### config.mk
export PLATFORM = ihp-sg13g2
export DESIGN_NAME = mem_bank
export DESIGN_NICKNAME = d
export VERILOG_FILES = /design/src/rtl/mem_bank.sv
export SDC_FILE = /design/constraint.sdc
export NUM_CORES = 1
export LEC_CHECK = 0
export ABC_CLOCK_PERIOD_IN_PS = 1600
export BUFFER_PORTS_ARGS = -buffer_cell sg13g2_buf_2
export CAP_MARGIN = 20
export CORE_ASPECT_RATIO = 1.25
export CORE_MARGIN = 22
export CORE_UTILIZATION = 55
export DETAILED_ROUTE_END_ITERATION = 8
export GPL_TIMING_DRIVEN = 0
export PLACE_DENSITY = 0.79
export REMOVE_ABC_BUFFERS = 1
export SYNTH_ARGS = -nofsm -noshare
export SYNTH_HDL_FRONTEND = slang
export SYNTH_SLANG_ARGS = --single-unit
export TNS_END_PERCENT = 30
### constraint.sdc
create_clock -name clk -period 1.6 [get_ports clk]
set_clock_uncertainty 0.1 [all_clocks]
set_input_delay 0.24 -clock clk [delete_from_list [all_inputs] [get_ports clk]]
set_output_delay 0.24 -clock clk [all_outputs]
set_load 0.01 [all_outputs]
### src/rtl/mem_bank.sv
// ---------------------------------------------------------------------------
// mem_bank
//   Memory-mapped register bank on the processor data bus. NUM_REGS
//   word registers sit at consecutive word addresses starting at BASE_ADDR.
//   Each access uses active-low strobes and completes with a four-phase
//   handshake through Mem_ack. Accesses that are out of range or misaligned
//   are flagged on Mem_err.
//
//   Optional feature macro: MEM_BANK_BYTE_EN. When it is defined, the
//   Mem_be port exists and writes update only the enabled byte lanes.
//
// Ports
//   clk           in   rising-edge clock
//   rst_n         in   asynchronous active-low reset
//   Mem_rd        in   read strobe, active-low
//   Mem_wr        in   write strobe, active-low
//   Dir_Mem       in   byte address [ADDR_W]
//   Dato_Mem_in   in   write data [DATA_W]
//   Mem_be        in   byte-lane write enables [DATA_W/8] (MEM_BANK_BYTE_EN only)
//   Dato_Mem_out  out  registered read data [DATA_W]
//   Mem_ack       out  access complete, high while in HOLD
//   Mem_err       out  last access was invalid, qualified by Mem_ack
// ---------------------------------------------------------------------------
module mem_bank #(
  parameter int                DATA_W     = 32,
  parameter int                ADDR_W     = 32,
  parameter int                NUM_REGS   = 8,
  parameter logic [ADDR_W-1:0] BASE_ADDR  = 32'h10000000,
  parameter logic [DATA_W-1:0] DEFAULT_RD = 32'h0000000F
) (
  input  logic                clk,
  input  logic                rst_n,
  input  logic                Mem_rd,
  input  logic                Mem_wr,
  input  logic [ADDR_W-1:0]   Dir_Mem,
  input  logic [DATA_W-1:0]   Dato_Mem_in,
`ifdef MEM_BANK_BYTE_EN
  input  logic [DATA_W/8-1:0] Mem_be,
`endif
  output logic [DATA_W-1:0]   Dato_Mem_out,
  output logic                Mem_ack,
  output logic                Mem_err
);

  localparam int LANES = DATA_W / 8;
  localparam int IDX_W = (NUM_REGS > 1) ? $clog2(NUM_REGS) : 1;

  typedef enum logic {
    IDLE = 1'b0,
    HOLD = 1'b1
  } state_t;

  state_t            r_state;
  logic [DATA_W-1:0] r_regs [NUM_REGS];
  logic [DATA_W-1:0] r_rd_data;
  logic              r_ack;
  logic              r_err;

  logic [ADDR_W-1:0] w_off;
  logic              w_valid;
  logic [IDX_W-1:0]  w_idx;
  logic              w_req;
  logic              w_is_rd;
  logic [DATA_W-1:0] w_mask;

  // Wrap-around subtraction. Addresses below the base are caught by the
  // explicit comparison, so a wrapped offset is never used.
  assign w_off   = Dir_Mem - BASE_ADDR;
  assign w_valid = (Dir_Mem >= BASE_ADDR) &&
                   (w_off[1:0] == 2'b00) &&
                   ((w_off >> 2) < ADDR_W'(NUM_REGS));
  assign w_idx   = w_off[IDX_W+1:2];

  // A read takes priority when both strobes are low.
  assign w_req   = !Mem_rd || !Mem_wr;
  assign w_is_rd = !Mem_rd;

  // Per-lane write mask. Without byte enables every lane is written.
  for (genvar gi = 0; gi < LANES; gi++) begin : g_lane
`ifdef MEM_BANK_BYTE_EN
    assign w_mask[gi*8 +: 8] = {8{Mem_be[gi]}};
`else
    assign w_mask[gi*8 +: 8] = 8'hFF;
`endif
  end

  always_ff @(posedge clk or negedge rst_n) begin
    if (!rst_n) begin
      r_state   <= IDLE;
      r_rd_data <= '0;
      r_ack     <= 1'b0;
      r_err     <= 1'b0;
      for (int i = 0; i < NUM_REGS; i++) begin
        r_regs[i] <= '0;
      end
    end else begin
      case (r_state)
        IDLE: begin
          if (w_req) begin
            r_ack   <= 1'b1;
            r_err   <= !w_valid;
            r_state <= HOLD;
            if (w_is_rd) begin
              r_rd_data <= w_valid ? r_regs[w_idx] : DEFAULT_RD;
            end else if (w_valid) begin
              r_regs[w_idx] <= (r_regs[w_idx] & ~w_mask) | (Dato_Mem_in & w_mask);
            end
          end
        end
        HOLD: begin
          // Outputs stay frozen until both strobes are released, so a
          // strobe held low cannot start a second access.
          if (Mem_rd && Mem_wr) begin
            r_ack   <= 1'b0;
            r_state <= IDLE;
          end
        end
        default: begin
          r_ack   <= 1'b0;
          r_state <= IDLE;
        end
      endcase
    end
  end

  assign Dato_Mem_out = r_rd_data;
  assign Mem_ack      = r_ack;
  assign Mem_err      = r_err;

endmodule

==> results of run 1 <==
## repair_timing
item / CTS / global route
endpoints found under the setup margin: 271 / 205
gates resized for setup: 71 / 23
endpoints found under the hold margin: 0 / 0
pin swaps: 4 / 3
setup buffers: 10 / 5
hold buffers: 0 / 0
## cell families after synthesis
logic type / Yosys count / share of synthesized area (%)
flip-flops: 291 / 58.4
buffers and inverters: 114 / 6.48
AND/OR/NAND/NOR: 112 / 4.07
AO/OA/AOI/OAI: 126 / 5.29
multiplexers: 310 / 25.8
## registers in the layout, indices dropped and copies added (netlist names)
name and count:
r_regs 256, Dato_Mem_out 32, Mem_ack 1, Mem_err 1
r_state 1
## through the flow
stage / worst slack, ns / instances / util (%)
detailed placement: -1.28 / 1094 / 56.4
CTS: 0.00327 / 1152 / 61.7
global placement: -3.75 / 951 / 54.0
finish: 0.0161 / 1156 / 62.0
floorplan: -1.13 / 850 / -
global route: 0.00215 / 1156 / 62.0
## power by group through the flow
stage	registers, W	logic [W]	clock network [W]
after floorplan	0.00992	0.000139	0
after global placement	0.0100	0.000463	0
after detailed placement	0.00992	0.000512	0
after CTS	0.00984	0.000527	0.00621
after global routing	0.00983	0.000567	0.00644
final	0.00984	0.000534	0.00622
## cell usage after synthesis (4+ instances only)
cell type,count,share of area (%)
dfrbpq_1,291,58
mux2_1,276,21
buf_1,53,1.6
a21oi_1,41,1.5
o21ai_1,38,1.4
nand2_1,35,1.0
mux4_1,34,5.3
a22oi_1,29,1.3
and2_1,27,1.0
a221oi_1,18,1.1
nor2_1,17,0.51
buf_2,16,0.59
buf_16,15,2.8
buf_4,15,0.89
inv_1,11,0.25
nand4_1,9,0.40
nor2b_1,7,0.26
nand3_1,5,0.19
buf_8,4,0.39
## path summary, 6_finish.rpt
path                                              start                            to  slack [ns]
setup / recovery                             Dir_Mem[3]       r_regs[216]$_DFFE_PN0P_        0.02
hold / removal                                   Mem_wr             r_state$_DFF_PN0_        0.04
setup reg to reg                      r_state$_DFF_PN0_       r_regs[159]$_DFFE_PN0P_        0.12
hold reg to reg            Dato_Mem_out[24]$_DFFE_PN0P_  Dato_Mem_out[24]$_DFFE_PN0P_        0.18
max in group asynchronous                         rst_n       r_regs[111]$_DFFE_PN0P_        0.18
min in group asynchronous                         rst_n       r_regs[236]$_DFFE_PN0P_        0.40
## critical path, stage by stage
cell	delay (ns)
buf_2	0.08
buf_2	0.12
buf_4	0.12
buf_2	0.13
nor2_1	0.14
buf_4	0.17
nand4_1	0.18
buf_1	0.15
buf_2	0.16
mux2_1	0.16
## layout make-up
class	instances	area share (%)
flip-flops and latches	291	52.2
multi-input cells	548	31.5
repair buffers	256	8.54
clock buffers	50	7.58
inverters	11	0.239
## metal layers
metal | up-vias | global-route usage (%) | wire length [µm] | share of wire, %
Metal1 | 4144 | - | - | -
Metal2 | 4219 | 24.0 | 24600 | 52
Metal3 | 219 | 14.8 | 20900 | 44
Metal4 | 10 | 0.205 | 1440 | 3.1
Metal5 | - | 0.0637 | 127 | 0.27
==> reports/results.txt, run 1 <==
commonest non-fill, non-tap cell in the layout: dfrbpq_1
clock slew seen by the registers of the worst setup and hold paths: 0.03 ns
HPWL after DPL: 33700 µm
vias: 8592
number of global-route vias before repair: 9042
Nets: 1222
Crit path arrival time: 1.66 ns
Register Area: 0.0143 mm²
#FFs+latches synth: 291
Total GRT Usage: 9.50%
Reg power frac: 59.3%
total CTS buffers: 46
Initial Util: 55.4%
Cell Rows: 62
Rel. slew slack: 84.7%
min Tclk post-route: 1.58 ns
PwrDens: 607 mW/mm²
outcome: completed
crit path kind: in2reg
most frequent cells in the layout: dfrbpq_1, mux2_1, buf_2
drt total wl: 47100 µm
Final Cell Area: 0.0273 mm²
via/cell ratio: 7.43
Clock Power Share: 37.5%
Comb pwr share: 3.2%
first-pass GRT wire length: 70400 µm
Unique masters post-synth: 25
1st-iter DRT viols: 421
CORE AREA: 0.0441 mm²
Syn Area/Cell: 25.6 µm²
sequential share of the synthesized area: 58.4%
Die ar.: 0.0650 mm²
Slew Viols, Final: 0
WHS: 0.0444 ns
final period utilization: 99.0%
Worst Path Max Fanout: 8
synth warn: 1
Final Wtd Congestion: 0.562
# diodes: 0
Final Setup Violations: 0
pins over their fanout limit: 0
Max Cap Viol: 0
Final Hold Fails: 0
largest net degree at the start of global routing: 9
CTS tree: done
Power Total: 0.0166 W
RSZ-0062 raised after global routing: no
clock sinks: 291
type of element launching the critical path: input port
worst hold path type: in2reg
CP endpoint kind: flop
ys flop type: dfrbpq_1
worst vdd rail ir drop: 0.00990 V
Max clock buf depth: 3
synthesized area: 0.0244 mm²
I/O Pins: 102
Mapped Cells: 953
Cell Area, Placed: 0.0249 mm²
internal power: 0.0142 W
drt drc: 0
hold path depth: 2
Wirelength per Cell: 40.8 µm
Area Growth Syn to Fin: 11.9%
Port Buffers: 101
fill cell instance count of the final layout: 1978
post-route ant nets: 0
switch share: 14.6%
drt pass-1 iters: 4
maximum clock rate: 0.631 GHz
initial antenna violation count: 0
area of the multi-input gates: 0.00860 mm²
Net Sw Power: 0.00243 W
die width: 233 µm
Overflow after GRT: 0
leakage power: 1270 nW
chip height: 280 µm
Clk Latency, worst-skew pair: 0.30 ns
WP data required: 1.68 ns
worst reg2reg path depth: 6
final setup TNS: 0 ns
ratio of cells with drive above 1 in the final layout: 18.9%
# Taps: 0
CTS root buf: buf_8
Max H-tree Level: 3
Slew @ Worst Pin: 0.384 ns
Power figures use the tool's default switching activity.
==> run 2: changes to the inputs <==
Settings changed: PLACE_DENSITY 0.79 to default, PLACE_DENSITY_LB_ADDON from default to 0.1, REMOVE_ABC_BUFFERS 1 to default.
==> run 2 against run 1 <==
Die area is the same. First-iteration DRC count up 53%. Critical endpoint is now Dato_Mem_out[22]$_DFFE_PN0P_. Via count is the same. Non-clock buffer count rose by 27. Global-route usage grew 1.8 points. Largest cell class unchanged. Critical path depth is the same. Setup slack gained 0.0091 ns. Flip-flop and latch count is the same. Sequential power barely moved. Routed wire length grew 18%. Final cell count rose by 2.3%. Clock power rose by 1%.
==> reports/results.txt, run 2 (same netlist as run 1, synthesis figures left out) <==
outcome: completed
Nets: 1249
Initial Util: 55.4%
internal power: 0.0142 W
Wirelength per Cell: 46.9 µm
Cell Rows: 62
# diodes: 0
final period utilization: 98.4%
RSZ-0062 raised after global routing: yes
drt pass-1 iters: 4
largest net degree at the start of global routing: 9
Rel. slew slack: 83.5%
DP Worst Slack: -1.06 ns
Worst Path Max Fanout: 8
Total GRT Usage: 11.3%
commonest non-fill, non-tap cell in the layout: dfrbpq_1
ratio of cells with drive above 1 in the final layout: 19.2%
worst hold path type: in2reg
switch share: 15.3%
number of global-route vias before repair: 9172
post-route ant nets: 0
Max H-tree Level: 3
Metal4 Use GR: 0.751%
Final WS setup: 0.0252 ns
clock sinks: 291
Clk Latency, worst-skew pair: 0.31 ns
CTS root buf: buf_8
first-pass GRT wire length: 79400 µm
Port Buffers: 66
CORE AREA: 0.0441 mm²
I/O Pins: 102
Max Cap Viol: 0
CTS tree: done
Die ar.: 0.0650 mm²
1st-iter DRT viols: 643
# Taps: 0
Clock Power Share: 37.7%
Cell Area, Placed: 0.0258 mm²
Largest Register: r_regs
CP endpoint kind: flop
Final Core Density: 64.1%
pins over their fanout limit: 0
HPWL after DPL: 40600 µm
max reg flops: 256
Final Cell Area: 0.0283 mm²
Reg power frac: 58.8%
min Tclk post-route: 1.57 ns
type of element launching the critical path: input port
Slew @ Worst Pin: 0.415 ns
leakage power: 1230 nW
WP data required: 1.68 ns
Crit path arrival time: 1.65 ns
maximum clock rate: 0.635 GHz
vias: 8592
worst vdd rail ir drop: 0.0111 V
Slew Viols, Final: 0
Final Hold Fails: 0
drt drc: 0
Net Count, Synth: 1021
Net Sw Power: 0.00256 W
initial antenna violation count: 0
die width: 233 µm
Area Growth Syn to Fin: 15.8%
Overflow after GRT: 0
Final Setup Violations: 0
PwrDens: 591 mW/mm²
most frequent cells in the layout: dfrbpq_1, mux2_1, buf_1
Max clock buf depth: 3
cts hold-fix bufs: 0
chip height: 280 µm
global-route Metal3 utilization: 17.6%
drt total wl: 55500 µm
grt Metal2 use: 28.2%
clock slew seen by the registers of the worst setup and hold paths: 0.03 ns
Final Wtd Congestion: 0.498
via/cell ratio: 7.26
GRT busiest layer: Metal2
total CTS buffers: 46
crit path kind: in2reg
Comb pwr share: 3.5%
run 2: changes by cell type in the layout (fill, tap and decap cells not counted), sizes merged:
cell  delta
buf     +27
run 2: per-layer routing:
layer   up-vias  wire length [µm]  share of wire, %
Metal1     4178                 -                 -
Metal2     4206             28600                52
Metal3      206             24300                44
Metal4        2              2560               4.6
Metal5        -                13             0.023
run 2: repair_timing:
action / CTS / global route
gates cloned: 0 / 0
pin swaps: 2 / 5
setup buffers: 1 / 5
resized for setup: 59 / 32
setup endpoints to repair: 223 / 203
endpoints found under the hold margin: 0 / 0
run 2: worst max-delay path: stages:
cell	delay (ns)
buf_2	0.09
buf_2	0.10
buf_2	0.15
buf_4	0.16
buf_4	0.19
buf_2	0.15
buf_4	0.17
nor2_1	0.06
a221oi_1	0.23
o21ai_1	0.10
run 2: power by group through the flow:
stage,Combinational (W),Sequential (W),Clock (W)
floorplan,0.000249,0.00992,0
global placement,0.000501,0.0100,0
detailed placement,0.000571,0.00992,0
CTS,0.000578,0.00983,0.00627
finish,0.000588,0.00983,0.00629
global route,0.000627,0.00983,0.00654
run 2: final timing paths:
check / slack, ns / end / depth (start not counted) / from
min reg2reg: 0.18 / Dato_Mem_out[11]$_DFFE_PN0P_ / 2 / Dato_Mem_out[11]$_DFFE_PN0P_
min in group asynchronous: 0.46 / r_regs[72]$_DFFE_PN0P_ / 3 / rst_n
min: 0.04 / r_state$_DFF_PN0_ / 2 / Mem_wr
max in group asynchronous: 0.12 / r_regs[253]$_DFFE_PN0P_ / 6 / rst_n
max reg2reg: 0.16 / Dato_Mem_out[30]$_DFFE_PN0P_ / 6 / r_state$_DFF_PN0_
max: 0.03 / Dato_Mem_out[22]$_DFFE_PN0P_ / 10 / Dir_Mem[4]
run 2: area by class of cell:
cell class / instances / area [µm²]
buffer: 103 / 1550
clock buffer: 50 / 2070
fill: 1930 / 15800
inverter: 11 / 61.7
multi-input combinational: 548 / 8610
sequential: 291 / 14300
timing repair buffer: 180 / 1730
run 2: through the flow:
stage / setup TNS (ns) / total power, W / instances / hold WS, ns
floorplan: 0 / 0.0102 / 953 / 0.187
global placement: -738.17 / 0.0105 / 1019 / 0.170
detailed placement: -139.67 / 0.0105 / 1127 / 0.175
CTS: -0.0303 / 0.0167 / 1178 / 0.00786
global route: -0.347 / 0.0170 / 1183 / 0.0131
finish: 0 / 0.0167 / 1183 / 0.0375
==> run 3: changes to the inputs <==
Settings changed: ABC_CLOCK_PERIOD_IN_PS 1600 to 1650, REMOVE_ABC_BUFFERS from default to 1.
Clock period 1.6 ns to 1.65 ns, I/O delays scaled along.
==> run 3 against run 2 <==
Clock power is 3.5% lower. Sequential power is 3.0% lower. Combinational power fell by 11%. First-iteration DRC count fell by 37%. Register-to-register slack got worse by 0.05 ns. Clock-buffer cell count unchanged. Critical endpoint is now r_regs[146]$_DFFE_PN0P_. Highest routed layer is now Metal4.
==> reports/results.txt, run 3 (same netlist as run 1, synthesis figures left out) <==
outcome: completed
crit-path cells: buf_2 > buf_2 > buf_1 > buf_2 > nand4_1 > buf_4 > buf_2 > buf_2 > mux2_1
register-to-register setup slack: 0.11 ns
Cell Rows: 62
CTS root buf: buf_8
Clk Latency, worst-skew pair: 0.30 ns
chip height: 280 µm
Slew @ Worst Pin: 0.341 ns
DP Cell Count: 1094
# Taps: 0
Max H-tree Level: 3
Final Cell Area: 0.0274 mm²
first-pass GRT wire length: 71700 µm
Port Buffers: 101
Die ar.: 0.0650 mm²
fill cell instance count of the final layout: 2041
worst hold path type: in2reg
Initial Util: 55.4%
Power Total: 0.0161 W
clock sinks: 291
Wirelength per Cell: 41.9 µm
Buf/Inv on CP: 7
HPWL after DPL: 34500 µm
CTS tree: done
post-route ant nets: 0
Slowest cell on crit path: buf_1
Cell Area, Placed: 0.0249 mm²
leakage power: 1250 nW
RSZ-0062 raised after global routing: no
drt drc: 0
Crit path arrival time: 1.69 ns
pins over their fanout limit: 0
Max Cap Viol: 0
largest net degree at the start of global routing: 9
# diodes: 0
area of the multi-input gates: 0.00860 mm²
most frequent cells in the layout: dfrbpq_1, mux2_1, buf_2
Worst Path Max Fanout: 8
via/cell ratio: 7.25
Final Core Density: 62.1%
Final Wtd Congestion: 0.539
I/O Pins: 102
number of global-route vias before repair: 9097
Critical Path Most Common Cell: buf_2
drt total wl: 48300 µm
type of element launching the critical path: input port
maximum clock rate: 0.623 GHz
fin cells: 1152
cts hold-fix bufs: 0
max reg flops: 256
Rel. slew slack: 86.4%
clock slew seen by the registers of the worst setup and hold paths: 0.03 ns
vias: 8347
Nets: 1218
CP endpoint kind: flop
final period utilization: 97.2%
WHS: 0.0299 ns
Register Area: 0.0143 mm²
Metal4 WL: 989 µm
cell family with most CP delay: buffers and inverters
die width: 233 µm
total CTS buffers: 46
Slew Viols, Final: 0
initial antenna violation count: 0
Area Growth Syn to Fin: 12.1%
Max clock buf depth: 3
min Tclk post-route: 1.60 ns
Largest stage delay, worst path: 0.23 ns
crit path kind: in2reg
drt pass-1 iters: 4
PwrDens: 589 mW/mm²
ratio of cells with drive above 1 in the final layout: 18.8%
Overflow after GRT: 0
Final Setup Violations: 0
1st-iter DRT viols: 408
commonest non-fill, non-tap cell in the layout: dfrbpq_1
worst vdd rail ir drop: 0.00735 V
Final Hold Fails: 0
wl on Metal2: 24800 µm
CORE AREA: 0.0441 mm²
Metal3 WL: 22600 µm
Total GRT Usage: 9.80%
Largest Register: r_regs
WP data required: 1.73 ns
-- run 3: changes by cell type in the layout (fill, tap and decap cells not counted), moves of 4 or more --
cell    previous run  this run
buf_8             20        16
buf_16            56        41
buf_1            114        94
buf_4             39        32
buf_2            104       119
-- run 3: repair_timing --
action	CTS	global route
resized for setup	88	12
setup buffers	6	6
pin swaps	4	4
endpoints found under the setup margin	278	144
-- run 3: stage by stage --
| step | setup TNS [ns] | setup WS, ns |
|---|---|---|
| 2_1_floorplan | -268.21 | -1.09 |
| 3_3_place_gp | -1646.53 | -3.83 |
| 3_5_place_dp | -243.61 | -1.45 |
| 4_1_cts | -0.0442 | -0.0138 |
| 5_1_grt | 0 | 0.000481 |
| 6_report | 0 | 0.0454 |
-- run 3: power by group --
group / internal [W] / switching, W / total (W)
Combinational: 0.000201 / 0.000320 / 0.000521
Sequential: 0.00953 / 0.00000250 / 0.00954
Clock: 0.00400 / 0.00207 / 0.00607
Total: 0.0137 / 0.00239 / 0.0161
-- run 3: metal layers --
metal / part of all wire [%] / global-route usage, %
Metal3: 47 / 15.9
Metal5: 0 / 0
Metal4: 2.0 / 0.123
Metal2: 51 / 24.1
-- run 3: layout make-up --
class	instances	share of cell area [%]
Inverter	11	0.219
Clock buffer	50	7.57
Multi-Input combinational cell	548	31.4
Sequential cell	291	52.1
Timing Repair Buffer	252	8.73
-- run 3: worst paths after layout --
check / cells after the start / startpoint / end
max: 9 / Dir_Mem[3] / r_regs[146]$_DFFE_PN0P_
min in group asynchronous: 3 / rst_n / r_regs[83]$_DFFE_PN0P_
min: 2 / Mem_wr / r_state$_DFF_PN0_
min reg2reg: 2 / Dato_Mem_out[12]$_DFFE_PN0P_ / Dato_Mem_out[12]$_DFFE_PN0P_
max reg2reg: 6 / r_state$_DFF_PN0_ / r_regs[146]$_DFFE_PN0P_
max in group asynchronous: 5 / rst_n / r_regs[76]$_DFFE_PN0P_
